[config.mk]
export PLATFORM = asap7
export DESIGN_NAME = rpn_stack_ctrl_flat
export DESIGN_NICKNAME = d
export VERILOG_FILES = /design/src/rtl/rpn_stack_ctrl_pkg.sv /design/src/rtl/rpn_stack_ctrl_if.sv /design/src/rtl/rpn_stack_ctrl_key_edge.sv /design/src/rtl/rpn_stack_ctrl.sv /design/src/flat_wrapper.sv
export SDC_FILE = /design/constraint.sdc
export NUM_CORES = 1
export LEC_CHECK = 0
export ABC_CLOCK_PERIOD_IN_PS = 400
export BUFFER_PORTS_ARGS = -buffer_cell BUFx4_ASAP7_75t_R
export CORE_MARGIN = 1
export CORE_UTILIZATION = 57
export CORNER = BC
export CTS_CLUSTER_SIZE = 25
export DETAILED_ROUTE_END_ITERATION = 6
export PLACE_DENSITY = 0.89
export SETUP_SLACK_MARGIN = 2.0
export SLEW_MARGIN = 20
export SYNTH_ARGS = -nofsm -noshare
export SYNTH_HDL_FRONTEND = slang
export SYNTH_SLANG_ARGS = --single-unit
export TNS_END_PERCENT = 1
[constraint.sdc]
# times in ps, capacitances in fF
create_clock -name CLOCK_50 -period 400 [get_ports CLOCK_50]
set_clock_uncertainty 10 [all_clocks]
set_input_delay 80 -clock CLOCK_50 [delete_from_list [all_inputs] [get_ports CLOCK_50]]
set_output_delay 80 -clock CLOCK_50 [all_outputs]
set_load 2 [all_outputs]
[src/rtl/rpn_stack_ctrl_pkg.sv]
// RPN calculator shared types.
// Op codes, FSM states and default width.
package rpn_pkg;

  localparam int DW_DEF = 8;

  typedef enum logic [1:0] {
    OP_PUSH = 2'b00,
    OP_ADD  = 2'b01,
    OP_SUB  = 2'b10,
    OP_MUL  = 2'b11
  } op_e;

  typedef enum logic [1:0] {
    S_IDLE  = 2'b00,
    S_FETCH = 2'b01,
    S_EXEC  = 2'b10,
    S_WRITE = 2'b11
  } state_e;

endpackage

[src/rtl/rpn_stack_ctrl_if.sv]
// Key/switch inputs and status outputs
// between the rpn top level and the stack sequencer.
interface rpn_stack_ctrl_if #(
  parameter int DW      = 8,
  parameter int DEPTH_W = 3
);
  logic             enter_n;
  logic [1:0]       op;
  logic [DW-1:0]    din;
  logic [DW-1:0]    tos;
  logic [DEPTH_W:0] depth;
  logic             busy;
  logic             err_under;
  logic             err_over;

  modport master (
    output enter_n, op, din,
    input  tos, depth, busy, err_under, err_over
  );

  modport slave (
    input  enter_n, op, din,
    output tos, depth, busy, err_under, err_over
  );
endinterface

[src/rtl/rpn_stack_ctrl_key_edge.sv]
// ENTER key synchroniser.
// Emits one strobe per press on synced 1->0.
module rpn_key_edge (
  input  logic CLOCK_50,
  input  logic reset,
  input  logic key_n,
  output logic pulse
);

  logic s1_q, s2_q, s3_q;

  // two sync flops plus one delay flop for edge detect
  always_ff @(posedge CLOCK_50) begin
    if (reset) begin
      s1_q <= 1'b1;
      s2_q <= 1'b1;
      s3_q <= 1'b1;
    end else begin
      s1_q <= key_n;
      s2_q <= s1_q;
      s3_q <= s2_q;
    end
  end

  assign pulse = s3_q & ~s2_q;

endmodule

[src/rtl/rpn_stack_ctrl.sv]
// RPN command sequencer: operand stack + ALU.
// Push or binary op per ENTER press.
module rpn_stack_ctrl
  import rpn_pkg::*;
#(
  parameter int DEPTH   = 8,
  parameter int DW      = DW_DEF,
  parameter int DEPTH_W = 3
) (
  input logic              CLOCK_50,
  input logic              reset,
  rpn_stack_ctrl_if.slave  bus
);

  localparam logic [DEPTH_W:0] FULL = (DEPTH_W+1)'(DEPTH);
  localparam logic [DEPTH_W:0] ONE  = (DEPTH_W+1)'(1);
  localparam logic [DEPTH_W:0] TWO  = (DEPTH_W+1)'(2);

  state_e           state_q, state_d;
  logic [DW-1:0]    stack_q [DEPTH];
  logic [DEPTH_W:0] depth_q;
  logic [DW-1:0]    tos_q, a_q, b_q, r_q;
  op_e              op_q;
  logic             err_under_q, err_over_q;

  logic             strobe;
  op_e              op_in;
  logic [DEPTH_W:0] dm1, dm2;
  logic [DEPTH_W-1:0] push_ix, top_ix, sec_ix;
  logic             do_push, do_over, do_under, do_start;
  logic             busy;

  rpn_key_edge u_key (
    .CLOCK_50 (CLOCK_50),
    .reset    (reset),
    .key_n    (bus.enter_n),
    .pulse    (strobe)
  );

  assign op_in   = op_e'(bus.op);
  assign dm1     = depth_q - ONE;
  assign dm2     = depth_q - TWO;
  assign push_ix = depth_q[DEPTH_W-1:0];
  assign top_ix  = dm1[DEPTH_W-1:0];
  assign sec_ix  = dm2[DEPTH_W-1:0];

  // FSM state register
  always_ff @(posedge CLOCK_50) begin
    if (reset) state_q <= S_IDLE;
    else       state_q <= state_d;
  end

  // FSM next state: one pass FETCH->EXEC->WRITE per op
  always_comb begin
    state_d = state_q;
    unique case (state_q)
      S_IDLE:  if (do_start) state_d = S_FETCH;
      S_FETCH: state_d = S_EXEC;
      S_EXEC:  state_d = S_WRITE;
      S_WRITE: state_d = S_IDLE;
    endcase
  end

  // FSM outputs: command decode in IDLE, busy otherwise
  always_comb begin
    do_push  = 1'b0;
    do_over  = 1'b0;
    do_under = 1'b0;
    do_start = 1'b0;
    busy     = 1'b0;
    unique case (state_q)
      S_IDLE: begin
        if (strobe) begin
          if (op_in == OP_PUSH) begin
            do_push = (depth_q != FULL);
            do_over = (depth_q == FULL);
          end else begin
            do_under = (depth_q < TWO);
            do_start = (depth_q >= TWO);
          end
        end
      end
      default: busy = 1'b1;
    endcase
  end

  // stack storage; entries above depth are left stale
  always_ff @(posedge CLOCK_50) begin
    if (!reset) begin
      if (do_push)
        stack_q[push_ix] <= bus.din;
      else if (state_q == S_WRITE)
        stack_q[sec_ix] <= r_q;
    end
  end

  // depth, tos view, operands, ALU and error flags
  always_ff @(posedge CLOCK_50) begin
    if (reset) begin
      depth_q     <= '0;
      tos_q       <= '0;
      a_q         <= '0;
      b_q         <= '0;
      r_q         <= '0;
      op_q        <= OP_PUSH;
      err_under_q <= 1'b0;
      err_over_q  <= 1'b0;
    end else begin
      if (do_push || do_start) begin
        err_under_q <= 1'b0;
        err_over_q  <= 1'b0;
      end
      if (do_over)  err_over_q  <= 1'b1;
      if (do_under) err_under_q <= 1'b1;
      if (do_push) begin
        depth_q <= depth_q + ONE;
        tos_q   <= bus.din;
      end
      if (do_start) op_q <= op_in;
      unique case (state_q)
        S_FETCH: begin
          a_q <= stack_q[sec_ix];
          b_q <= stack_q[top_ix];
        end
        S_EXEC: begin
          unique case (op_q)
            OP_ADD:  r_q <= a_q + b_q;
            OP_SUB:  r_q <= a_q - b_q;
            OP_MUL:  r_q <= DW'(a_q * b_q);
            default: r_q <= a_q;
          endcase
        end
        S_WRITE: begin
          depth_q <= dm1;
          tos_q   <= r_q;
        end
        default: ;
      endcase
    end
  end

  assign bus.tos       = tos_q;
  assign bus.depth     = depth_q;
  assign bus.busy      = busy;
  assign bus.err_under = err_under_q;
  assign bus.err_over  = err_over_q;

endmodule

[src/flat_wrapper.sv]
// flat-port wrapper written by rule: the top's interface ports become plain ports
module rpn_stack_ctrl_flat import rpn_pkg::*;
#(
  parameter int DEPTH   = 8,
  parameter int DW      = DW_DEF,
  parameter int DEPTH_W = 3
)
  (CLOCK_50, reset, bus_enter_n, bus_op, bus_din, bus_tos, bus_depth, bus_busy, bus_err_under, bus_err_over);
  rpn_stack_ctrl_if #(.DW(DW), .DEPTH_W(DEPTH_W)) bus_i ();
  input logic CLOCK_50;
  input logic reset;
  input wire logic [$bits(bus_i.enter_n)-1:0] bus_enter_n;
  input wire logic [$bits(bus_i.op)-1:0] bus_op;
  input wire logic [$bits(bus_i.din)-1:0] bus_din;
  output wire logic [$bits(bus_i.tos)-1:0] bus_tos;
  output wire logic [$bits(bus_i.depth)-1:0] bus_depth;
  output wire logic [$bits(bus_i.busy)-1:0] bus_busy;
  output wire logic [$bits(bus_i.err_under)-1:0] bus_err_under;
  output wire logic [$bits(bus_i.err_over)-1:0] bus_err_over;
  assign bus_i.enter_n = bus_enter_n;
  assign bus_i.op = bus_op;
  assign bus_i.din = bus_din;
  assign bus_tos = bus_i.tos;
  assign bus_depth = bus_i.depth;
  assign bus_busy = bus_i.busy;
  assign bus_err_under = bus_i.err_under;
  assign bus_err_over = bus_i.err_over;
  rpn_stack_ctrl #(.DEPTH(DEPTH), .DW(DW), .DEPTH_W(DEPTH_W)) u_core (.CLOCK_50(CLOCK_50), .reset(reset), .bus(bus_i));
endmodule
======== Word level (Yosys, flattened, before mapping) ========
Memories as Yosys holds them, arrays and structs flattened. A register that Yosys moved wholly into a read port is not among the register bits.
Cells that the tools add are included.
cells by class
  reductions and logical operators ........ 7
  shifts and indexed selects .............. 0
  eq/ne operators ......................... 9
  div/mod/pow operators ................... 0
  $lt $le $gt $ge ......................... 2
  multiply operators ...................... 1
  bitwise gates (word level) .............. 2
  multiplexer cells ....................... 33
  add/subtract/negate cells ............... 5
operators with widths
  cell                                                               count
  2-to-1 mux 1 bit                                                   24
  2-to-1 mux 8 bit                                                   3
  case mux 8 bit (3 select lines)                                    1
  adder 8 bit                                                        1
  == test 2 bit, second input constant                               4
  multiplier 8 x 8 -> 8 bit                                          1
  2-to-1 mux 4 bit                                                   2
  case mux 2 bit (4 select lines)                                    1
  OR reduction 8 bit                                                 1
  subtractor 8 bit                                                   1
  nonzero test 2 bit                                                 3
  adder 4 x 1 -> 4 bit, second input constant                        1
  == test 2 x 1 -> 1 bit, second input constant                      2
  == test 4 bit, second input constant                               1
  greater-or-equal comparator 4 x 2 -> 1 bit, second input constant  1
  zero test 2 bit                                                    2
  < comparator 4 x 2 -> 1 bit, second input constant                 1
  != test 4 bit, second input constant                               1
  subtractor 4 x 1 -> 4 bit, second input constant                   1
  2-to-1 mux 3 bit                                                   1
  subtractor 3 x 2 -> 3 bit, second input constant                   1
  2-to-1 mux 2 bit                                                   1
  != test 2 x 1 -> 1 bit, second input constant                      1
  bitwise AND 1 bit                                                  1
  other kinds (2)                                                    2
storage, ports and cells
  input port bits ......................... 13
  RAM bits ................................ 64
  register bits after elaboration ......... 29
  ROM bits ................................ 0
  memories ................................ 1
  bits in latches ......................... 0
memories
  name            depth  width  rd ports  clocked after Yosys merged registers in  wr ports  RTL line              source
  u_core.stack_q  8      8      2         2                                        1         rpn_stack_ctrl.sv:20  logic [DW-1:0] stack_q [DEPTH];

======== Longest topological paths before layout ========
Gate-level depths: netlist of run 1.
  depth after elaboration ................. 9
  depth in mapped cells ................... 16

======== Hierarchy ========
Synthesis of run 1 repeated with hierarchy kept, for this count alone.
unflattened totals
  cells, all modules ...................... 861
  area total of the unflattened synthesis .. 108.067 um^2
by module, submodules not included
  module          instances  area an instance (um^2)  cells each
  rpn_stack_ctrl  1          106.740                  852
  rpn_key_edge    1          1.327                    9

======== Worst setup path before layout of run 1 ========
Ideal clock, no wire load.
  kind .................................... register to register
  start ................................... reg u_core.a_q[3], read port of u_core.stack_q
  end ..................................... reg u_core.r_q[7]
  arrival time ............................ 405.8 ps
  setup time .............................. 15.2 ps
  data required time ...................... 374.8 ps
  clock period less this slack ............ 431.1 ps
  slack ................................... -31.1 ps
  path buffers ............................ 1
  stages on the path, launching flop included .. 15
  cell sequence ........................... DFFHQNx1 BUFx2 OR2x2 FAx1 XNOR2x2 FAx1 INVx1 FAx1 XOR2x2 AO21x1 AND3x1 AO211x2 AND3x1 OA21x2 OA211x2
on the way
  word-level cells in the longest chain between the ends .. 2
  elaborated cells on any way between the ends .. 4
  classes of those cells .................. 2 x add/sub; 1 x mul; 1 x mux
RTL lines
  element                                                  RTL line               source
  from (decl)                                              rpn_stack_ctrl.sv:22   logic [DW-1:0] tos_q, a_q, b_q, r_q;
  multiplier 8 x 8 -> 8 bit, or another cell as far along  rpn_stack_ctrl.sv:129  OP_MUL: r_q <= DW'(a_q * b_q);
  case mux 8 bit (3 select lines) (*)                      rpn_stack_ctrl.sv:126  unique case (op_q)
  to (signal assigned)                                     rpn_stack_ctrl.sv:127  OP_ADD: r_q <= a_q + b_q;
  to (signal assigned)                                     rpn_stack_ctrl.sv:129
  to (signal assigned)                                     rpn_stack_ctrl.sv:130  default: r_q <= a_q;
  to (decl)                                                rpn_stack_ctrl.sv:22
Every way passes the cells marked *; elsewhere a longest branch is shown, timed or not.
A chain may end at the register's enable or synchronous reset.

======== Worst setup path in the final report of run 1 ========
  start ................................... reg u_core.b_q[3], read port of u_core.stack_q
  end ..................................... reg u_core.r_q[7]
on the way
  word-level cells in the longest chain between the ends .. 2
  elaborated cells on any way between the ends .. 4
  classes of those cells .................. 2 x add/sub; 1 x mul; 1 x mux
RTL lines
  element                                                  RTL line
  from (decl)                                              rpn_stack_ctrl.sv:22
  multiplier 8 x 8 -> 8 bit, or another cell as far along  rpn_stack_ctrl.sv:129
  case mux 8 bit (3 select lines) (*)                      rpn_stack_ctrl.sv:126
Marked as above.

==> results.py, run 1 <==
metrics = {
    "placement": {
        "port_buffers": 27,
        "place_inst": 935,
        "routabilityCongestion": 0.604,
        "dp_slack_ps": 1.24,
        "placedInstanceArea_um2": 108,
        "dp_hpwl_mm": 1.60,
    },
    "sta": {
        "worstMarginPinSlew_ps": 102,
        "hold_viol_final": 0,
        "fin_ws_ps": 8.00,
        "fmax_ghz": 2.55,
        "setup_violations": 0,
        "min_period_ps": 392,
        "period_share_pct": 98.0,
        "slew_headroom_pct": 68.3,
        "maxSlewViolCount": 0,
        "hold_ws_ps": 21.5,
        "rsz0062_at_grt": "no",
    },
    "worst_hold_path": {
        "hp-class": "flip-flop to flip-flop",
        "whs_path_depth": 1,
    },
    "floorplanning": {
        "dieArea_um2": 242,
        "coreArea_um2": 179,
        "die_h_um": 15.5,
        "ioPinCount": 28,
        "num_rows": 49,
        "dieWidth_um": 15.5,
        "initial_core_util_pct": 58.6,
    },
    "route": {
        "dr.pass1.iters": 6,
        "wl_m4_um": 305,
        "wl_m2_um": 761,
        "totalWireLength_mm": 2.24,
        "vias_per_cell": 7.95,
        "ant_nets": 0,
        "m3WireLength_mm": 1.14,
        "wl_per_cell_um": 2.33,
        "via_count": 7628,
        "drc": 0,
        "dr.first_iter.drc_count": 200,
    },
    "final_layout": {
        "stdcell_area_um2": 111,
        "nets": 886,
        "antenna_cells": 0,
        "syn2layout_area_growth_pct": 6.26,
        "layout_commonest_cell": "DFFHQNx1",
        "layout.cells.non_filler": 960,
        "drive_gt1_share_pct": 42.6,
        "layout_common_cells": "104 x DFFHQNx1, 101 x NAND2x1, 94 x OA21x2",
    },
    "worst_setup_path": {
        "end_kind": "flip-flop",
        "cp_max_fo": 7,
        "rrSetupSlack_ps": 8,
        "r2r_start": "u_core.b_q[3]",
        "crit_arrival_ps": 426,
        "crit_end": "u_core.r_q[7]",
        "worstReg2RegEnd": "u_core.r_q[7]",
        "crit_required_ps": 434,
        "ff2ff_path_depth": 14,
        "crit_type": "flip-flop to flip-flop",
        "crit_path_start_kind": "flip-flop",
        "crit_path_start": "u_core.b_q[3]",
    },
    "grt": {
        "grtUsageTotal_pct": 11.1,
        "overflow": 0,
        "grt_pass1_wl_mm": 3.48,
        "grt_max_degree": 37,
        "grt_pass1_vias": 6783,
    },
    "power": {
        "max-vdd-ir-drop_mv": 3.00,
        "p_leak_nw": 82.8,
        "finalPower_uw": 760,
        "power_density_nw_per_um2": 6840,
    },
    "synthesis": {
        "netlist_instances": 840,
        "synth_cell_type_count": 42,
        "seq_area_frac_synth_pct": 30.4,
        "synth-seq-cells": 109,
        "synth_area_per_cell_um2": 0.125,
        "synth-warning-count": 1,
        "syn_nets": 869,
        "netlist_area_um2": 105,
        "synthArstFlopShare_pct": 0,
        "ys.flop_type": "DFFHQNx1",
    },
    "clock_tree": {
        "cts-htree-levels": 3,
        "clkTransAtPathRegs_ps": 26,
        "clk_latency_ps": 53,
        "clk_path_buf_depth": 2,
        "clock-root-buffer": "BUFx4",
        "cts_sinks": 109,
        "cts_tree": "built",
        "cts_buffers": 9,
    },
    "run": {
        "cap_violations": 0,
    },
    "status": {
        "status": "completed",
    },
}
## routing by layer
layer	up-vias	track usage [%]	part of all wire, %
M7	-	0	0
M6	0	0	0
M5	0	1.88	1.5
M4	37	2.33	14
M3	593	23.1	51
M2	4128	26.5	34
M1	2870	-	-
## report_power, final
part	internal (mW)	switching (mW)
registers	0.423	0.00981
logic	0.0423	0.0381
clock network	0.0879	0.158
## area by class of cell
| class | count | area, um^2 |
|---|---|---|
| clock inverter | 5 | 0.991 |
| inverter | 88 | 3.88 |
| clock buffer | 11 | 1.22 |
| timing repair buffer | 65 | 6.23 |
| tap | 98 | 2.86 |
| sequential | 109 | 31.9 |
| fill | 869 | 67.5 |
| multi-input combinational | 584 | 64.1 |
## worst min-delay path by stage
stage,start,endpoint,slack (ps)
global route,u_core.u_key.s1_q,u_core.u_key.s2_q,23
finish,u_core.u_key.s1_q,u_core.u_key.s2_q,21
global placement,u_core.u_key.s1_q,u_core.u_key.s2_q,20
CTS,u_core.u_key.s1_q,u_core.u_key.s2_q,22
floorplan,u_core.u_key.s1_q,u_core.u_key.s2_q,20
detailed placement,u_core.u_key.s1_q,u_core.u_key.s2_q,21
## critical path, cell delays in order (launching register included)
cell and delay [ps]:
DFFHQNx1 43, BUFx3 21, OR2x2 21, FAx1 43
XNOR2x2 34, FAx1 30, INVx1 14, FAx1 20
XOR2x2 35, AO21x2 19, AND3x1 21, AO211x2 19
AND3x1 17, OA21x2 15, OA211x2 18
## per-stage QoR
| step | TNS (ps) | utilization [%] |
|---|---|---|
| 2_1_floorplan | -19.1 | - |
| 3_3_place_gp | 0 | 60.4 |
| 3_5_place_dp | 0 | 60.4 |
| 4_1_cts | 0 | 61.6 |
| 5_1_grt | 0 | 62.2 |
| 6_report | 0 | 62.2 |
## timing repair
action                                  CTS  global route
endpoints found under the hold margin     0             0
resized for setup                         0             7
hold buffers                              0             0
endpoints found under the setup margin    0             1
setup buffers                             0             9
## state kept, by name (all words and copies together), names as in the netlist, 2 cells and up
name	count
u_core.r_q	8
u_core.a_q	8
u_core.bus.tos	8
u_core.state_q	2
u_core.op_q	2
u_core.stack_q	64
u_core.bus.depth	4
u_core.b_q	8
## synthesized netlist by cell type, types with 2 or more instances
cell type | number | area (um^2)
OR2x2 | 17 | 1.49
OR3x1 | 9 | 0.787
AND4x1 | 2 | 0.204
NAND2x1 | 101 | 8.84
INVx1 | 86 | 3.76
AND3x1 | 9 | 0.787
MAJx2 | 7 | 0.919
AO211x2 | 2 | 0.467
XNOR2x2 | 27 | 4.33
AO221x1 | 6 | 0.875
AO21x1 | 81 | 7.09
AND2x2 | 20 | 1.75
XOR2x2 | 13 | 2.08
OA222x2 | 6 | 1.05
NOR3x2 | 2 | 0.583
OA211x2 | 70 | 8.16
NOR2x2 | 2 | 0.292
AO32x1 | 9 | 1.05
OA22x2 | 9 | 1.31
BUFx6f | 4 | 0.583
FAx1 | 16 | 3.27
NAND2x2 | 5 | 0.729
BUFx3 | 10 | 0.875
OA21x2 | 94 | 9.59
OAI21x1 | 2 | 0.233
DFFHQNx1 | 109 | 31.8
INVx2 | 2 | 0.117
NOR2x1 | 44 | 3.85
BUFx2 | 43 | 3.13
AOI21x1 | 7 | 0.816
AOI211x1 | 4 | 0.700
NAND3x1 | 3 | 0.481
OR4x1 | 10 | 1.02
## cell families (layout without fill, tap and decap cells)
kind of cell	count (synthesis)	count (layout)	synth area share, %
and+or+nand+nor	227	227	20.5
DFF	109	109	30.4
AOI/OAI and AO/OA	294	294	30.5
xor gates and xnor gates	40	40	6.13
buffers and inverters	147	169	8.46
adders and majority gates	23	23	4.00
No activity file was read; power rests on OpenSTA's default activity.
==> inputs of run 2 (changes only) <==
--- a/config.mk
+++ b/config.mk
@@ -17,5 +17,7 @@
 export SLEW_MARGIN = 20
 export SYNTH_ARGS = -nofsm -noshare
 export SYNTH_HDL_FRONTEND = slang
+export SYNTH_HIERARCHICAL = 1
+export SYNTH_MINIMUM_KEEP_SIZE = 0
 export SYNTH_SLANG_ARGS = --single-unit
 export TNS_END_PERCENT = 1
==> run 2 against run 1 <==
  * Final cell count rose by 1.7%
  * Hold slack gained 0.33 ps
  * Synthesized area is 3.3% higher
  * Clock power is 2% higher
  * Power down 2.5%
  * Sequential share of layout area shrank 0.75 points
  * Setup slack better by 6.3 ps
  * Register-to-register slack better by 6 ps
  * Sequential cell count did not move
==> results.py, run 2 <==
metrics = {
    "status": {
        "status": "completed",
    },
    "worst_setup_path": {
        "crit_top_cell": "FAx1",
        "rrSetupSlack_ps": 14,
        "crit_path_start_kind": "flip-flop",
        "cp_top_family": "adder cells",
        "crit_type": "flip-flop to flip-flop",
        "cp_slowest_stage_delay_ps": 60,
        "cp_max_fo": 9,
        "r2r_start": "u_core/b_q[2]",
        "cp_num_buf_inv": 1,
        "crit_required_ps": 442,
        "end_kind": "flip-flop",
        "crit_path_start": "u_core/b_q[2]",
        "crit_arrival_ps": 427,
        "crit_chain": "NOR2x1 -> NAND2x1 -> INVx1 -> FAx1 -> XOR2x2 -> FAx1 -> MAJx2 -> FAx1 -> AO221x1 -> AO21x1 -> OA211x2",
        "critPathSlowestCell": "DFFHQNx2",
    },
    "sta": {
        "maxSlewViolCount": 0,
        "fin_ws_ps": 14.3,
        "period_share_pct": 96.4,
        "worstMarginPinSlew_ps": 133,
        "hold_viol_final": 0,
        "rsz0062_at_grt": "no",
        "setup_violations": 0,
        "fmax_ghz": 2.59,
        "slew_headroom_pct": 58.4,
        "setup_tns_ps": 0,
        "min_period_ps": 386,
    },
    "power": {
        "pwr-share-seq_pct": 58.0,
        "swShare_pct": 26.9,
        "p_clk_share_pct": 34.1,
        "p_leak_nw": 83.2,
        "p_int_uw": 541,
        "p_switching_uw": 200,
        "share_comb_of_total_power_pct": 7.9,
        "max-vdd-ir-drop_mv": 3.23,
        "finalPower_uw": 741,
        "power_density_nw_per_um2": 6510,
    },
    "grt": {
        "grt_max_degree": 55,
        "overflow": 0,
        "grt_pass1_vias": 7033,
        "grt_pass1_wl_mm": 3.62,
        "grtUsageTotal_pct": 11.5,
    },
    "route": {
        "via_count": 7966,
        "drc": 0,
        "totalWireLength_mm": 2.32,
        "dr.first_iter.drc_count": 247,
        "wl_per_cell_um": 2.37,
        "dr.pass1.iters": 4,
        "ant_nets": 0,
        "vias_per_cell": 8.16,
    },
    "placement": {
        "port_buffers": 27,
        "dp_slack_ps": 6.26,
        "routabilityCongestion": 0.617,
        "dp_hpwl_mm": 1.70,
        "place_inst": 960,
    },
    "synthesis": {
        "synth-warning-count": 34,
        "netlist_instances": 861,
        "netlist_top_cells_count": "109 x DFFHQNx1, 101 x NAND2x1, 84 x OA21x2",
        "synth_area_per_cell_um2": 0.126,
        "synth.most_common_cell": "DFFHQNx1",
        "seq_area_frac_synth_pct": 29.4,
        "synthArstFlopShare_pct": 0,
        "synth_top_area_cell": "DFFHQNx1",
        "netlist_area_um2": 108,
        "ys.flop_type": "DFFHQNx1",
        "synthTopCellsByArea": "DFFHQNx1 29%, NAND2x1 8.2%, OA21x2 7.9%",
        "syn_nets": 887,
        "synth_cell_type_count": 47,
        "synth_top_area_share_pct": 29.4,
        "synth-seq-cells": 109,
    },
    "floorplanning": {
        "dieArea_um2": 249,
        "num_rows": 50,
        "dieWidth_um": 15.8,
        "initial_core_util_pct": 58.4,
        "ioPinCount": 28,
        "coreArea_um2": 185,
        "die_h_um": 15.8,
    },
    "final_layout": {
        "largest_register_ffs": 64,
        "syn2layout_area_growth_pct": 5.42,
        "layout_commonest_cell": "DFFHQNx1",
        "fillCellCount": 887,
        "layout_common_cells": "108 x DFFHQNx1, 101 x NAND2x1, 84 x OA21x2",
        "top_register": "u_core/stack_q",
        "layout.cells.non_filler": 976,
        "nets": 897,
        "finish.utilization_pct": 61.5,
        "drive_gt1_share_pct": 39.7,
        "antenna_cells": 0,
    },
    "clock_tree": {
        "hold_buffers": 0,
        "clk_path_buf_depth": 2,
        "clk_latency_ps": 53,
        "clock-root-buffer": "BUFx4",
        "cts_tree": "built",
        "cts_buffers": 9,
        "cts-htree-levels": 3,
        "cts_sinks": 109,
        "clkTransAtPathRegs_ps": 29,
    },
    "worst_hold_path": {
        "hp-class": "flip-flop to flip-flop",
        "worstHoldStart": "u_core/u_key/s1_q",
    },
    "run": {
        "cap_violations": 0,
    },
}
==> run 2: changes by cell type after synthesis, moves of 4 or more <==
cell / delta
OA21x2: -10
AO22x1: +4
AND3x1: +5
OAI21x1: +4
OR3x1: +7
OAI22x1: +13
AO21x1: -8
AO32x1: -6
BUFx6f: +4
AOI211x1: +9
MAJx2: -4
==> run 2: per-layer routing <==
metal | track usage (%) | wire, um
M2 | 27.1 | 804
M3 | 23.9 | 1170
M4 | 2.46 | 297
M5 | 1.97 | 42
M6 | 0 | 0
M7 | 0 | 0
==> run 2: timing repair <==
action / 4_1_cts / 5_1_grt
setup buffers: 0 / 0
resized for setup: 0 / 1
setup endpoints to repair: 0 / 3
==> run 2: area by class of cell <==
type	count	area (um^2)	area share [%]
Multi-Input combinational cell	608	67.4	59.2
Sequential cell	109	31.8	27.9
Timing Repair Buffer	57	5.44	4.77
Inverter	86	3.81	3.34
Tap cell	100	2.92	2.56
Clock inverter	6	1.39	1.22
Clock buffer	10	1.15	1.01
==> run 2: worst reg2reg max path, stage delays in order, from the launching register on <==
cell and delay, ps:
DFFHQNx2 60, NOR2x1 25, NAND2x1 9, INVx1 12, FAx1 49, XOR2x2 31
FAx1 57, MAJx2 35, FAx1 32, AO221x1 24, AO21x1 16, OA211x2 25
==> run 2: final timing paths <==
| kind | to | cells after the start |
|---|---|---|
| worst max-delay path | u_core/r_q[5] | 11 |
| worst min-delay path | u_core/u_key/s2_q | 1 |
| worst max register to register | u_core/r_q[5] | 11 |
| worst min register to register | u_core/u_key/s2_q | 1 |
==> run 2: power by group through the flow <==
stage	Clock (mW)	Combinational, mW	Sequential (mW)
after floorplan	0	0.0465	0.446
after global placement	0	0.0572	0.447
after detailed placement	0	0.0579	0.447
after CTS	0.251	0.0581	0.430
after global routing	0.261	0.0605	0.431
final	0.252	0.0586	0.430
==> run 2: logic make-up (layout without fill, tap and decap cells) <==
group | count (synthesis) | in the layout | synth area share [%]
adder cells (fa/ha/maj) | 16 | 16 | 2.82
buffers and inverters | 144 | 159 | 8.19
AO/OA/AOI/OAI | 305 | 305 | 32.3
AND/OR/NAND/NOR | 240 | 240 | 20.3
XOR/XNOR | 47 | 47 | 7.02
flip-flops | 109 | 109 | 29.4
==> run 2: metrics by stage <==
step	hold WS, ps	cell area [um^2]
2_1_floorplan	20.3	108
3_3_place_gp	21.1	111
3_5_place_dp	21.1	111
4_1_cts	21.8	114
5_1_grt	22.9	114
6_report	21.8	114
==> inputs of run 3 (changes only) <==
--- a/config.mk
+++ b/config.mk
@@ -12,6 +12,7 @@
 export CORNER = BC
 export CTS_CLUSTER_SIZE = 25
 export DETAILED_ROUTE_END_ITERATION = 6
+export MAX_ROUTING_LAYER = M5
 export PLACE_DENSITY = 0.89
 export SETUP_SLACK_MARGIN = 2.0
 export SLEW_MARGIN = 20
==> run 3 against run 2 <==
  * Power is 2.2% lower
  * Combinational power about the same
  * Non-clock buffer count unchanged
  * Routed wire length is 1.8% lower
  * Setup slack improved by 3.7 ps
  * Sequential power about the same
  * First-iteration DRC count down 13%
  * Clock power decreased by 6%
  * Hold slack gained 0.16 ps
  * Final area barely moved
==> results.py, run 3 (synthesis results as in run 2) <==
metrics = {
    "final_layout": {
        "nets": 897,
        "layout_commonest_cell": "DFFHQNx1",
        "largest_register_ffs": 64,
        "finish.utilization_pct": 61.5,
        "layout_common_cells": "108 x DFFHQNx1, 101 x NAND2x1, 84 x OA21x2",
        "antenna_cells": 0,
        "top_register": "u_core/stack_q",
        "stdcell_area_um2": 114,
        "drive_gt1_share_pct": 39.7,
        "syn2layout_area_growth_pct": 5.44,
    },
    "status": {
        "status": "completed",
    },
    "sta": {
        "worstMarginPinSlew_ps": 132,
        "setup_violations": 0,
        "setup_tns_ps": 0,
        "hold_ws_ps": 22.0,
        "rsz0062_at_grt": "no",
        "min_period_ps": 382,
        "fmax_ghz": 2.62,
        "hold_viol_final": 0,
        "maxSlewViolCount": 0,
        "period_share_pct": 95.5,
        "slew_headroom_pct": 58.7,
    },
    "worst_setup_path": {
        "crit_type": "flip-flop to flip-flop",
        "crit_path_start_kind": "flip-flop",
        "cp_max_fo": 9,
        "crit_arrival_ps": 417,
        "crit_required_ps": 435,
        "end_kind": "flip-flop",
    },
    "grt": {
        "grt_max_degree": 55,
        "grt_pass1_wl_mm": 3.58,
        "overflow": 0,
        "grt_pass1_vias": 7062,
        "grtUsageTotal_pct": 14.6,
    },
    "placement": {
        "placedInstanceArea_um2": 111,
        "dp_hpwl_mm": 1.70,
        "routabilityCongestion": 0.657,
        "port_buffers": 27,
    },
    "clock_tree": {
        "clock-root-buffer": "BUFx4",
        "cts_setup_buffers": 0,
        "cts-htree-levels": 3,
        "clk_latency_ps": 53,
        "cts_buffers": 9,
        "hold_buffers": 0,
        "clk_path_buf_depth": 2,
        "cts_tree": "built",
        "cts_sinks": 109,
        "clkTransAtPathRegs_ps": 28,
    },
    "worst_hold_path": {
        "hp-class": "flip-flop to flip-flop",
    },
    "floorplanning": {
        "ioPinCount": 28,
        "initial_core_util_pct": 58.4,
        "num_rows": 50,
        "die_h_um": 15.8,
        "dieArea_um2": 249,
        "dieWidth_um": 15.8,
        "coreArea_um2": 185,
    },
    "route": {
        "totalWireLength_mm": 2.27,
        "vias_per_cell": 7.99,
        "dr.pass1.iters": 4,
        "via_count": 7794,
        "dr.first_iter.drc_count": 214,
        "drc": 0,
        "ant_nets": 0,
        "wl_per_cell_um": 2.33,
    },
    "run": {
        "cap_violations": 0,
    },
    "power": {
        "p_leak_nw": 83.0,
        "swShare_pct": 27.2,
        "max-vdd-ir-drop_mv": 3.06,
        "p_int_uw": 528,
        "p_switching_uw": 197,
        "power_density_nw_per_um2": 6360,
        "p_clk_share_pct": 32.6,
        "pwr-share-seq_pct": 59.3,
        "share_comb_of_total_power_pct": 8.1,
    },
}
[run 3: worst paths after layout]
check	end	slack, ps	depth (start not counted)	from
setup / recovery	u_core/r_q[7]	18	13	u_core/b_q[2]
hold / removal	u_core/u_key/s2_q	22	1	u_core/u_key/s1_q
setup reg to reg	u_core/r_q[7]	18	13	u_core/b_q[2]
hold reg to reg	u_core/u_key/s2_q	22	1	u_core/u_key/s1_q
[run 3: power by group through the flow]
stage	Sequential (mW)	Clock [mW]	Combinational, mW
finish	0.430	0.237	0.0584
detailed placement	0.447	0	0.0580
global route	0.431	0.247	0.0604
floorplan	0.446	0	0.0465
CTS	0.430	0.237	0.0581
global placement	0.447	0	0.0572
[run 3: worst max-delay path, cell delays in order, from the launching register on]
cell	delay, ps
DFFHQNx2	60
OR2x2	24
FAx1	43
XNOR2x2	32
FAx1	27
INVx1	13
FAx1	20
XNOR2x2	30
XNOR2x2	21
XNOR2x2	27
NAND3x1	12
AND3x1	20
OA21x2	16
OA31x2	18
[run 3: layer usage]
layer / global-route usage, % / part of all wire (%) / vias up / routed length [um]
M1: - / - / 2968 / -
M3: 24.1 / 52 / 525 / 1170
M6: - / 0 / 0 / 0
M4: 2.70 / 12 / 45 / 280
M7: - / 0 / - / 0
M5: 1.73 / 1.6 / 0 / 37
M2: 25.8 / 34 / 4256 / 783
[run 3: final cells by class]
class,count,area [um^2]
Tap cell,100,2.92
Sequential cell,109,31.8
Fill cell,890,71.2
Multi-Input combinational cell,608,67.4
Clock inverter,6,1.56
Clock buffer,10,0.991
Timing Repair Buffer,57,5.44
Inverter,86,3.81
[run 3: repair_timing]
item                                   in CTS  in global routing
endpoints found under the hold margin       0                  0
setup endpoints to repair                   0                  3
gates resized for setup                     0                  1
[run 3: stage by stage]
step,std cells,power [mW],setup WS (ps)
2_1_floorplan,861,0.492,2.04
5_1_grt,976,0.738,5.95
6_report,976,0.725,18.0
4_1_cts,976,0.725,10.5
3_3_place_gp,960,0.504,15.0
3_5_place_dp,960,0.505,5.30
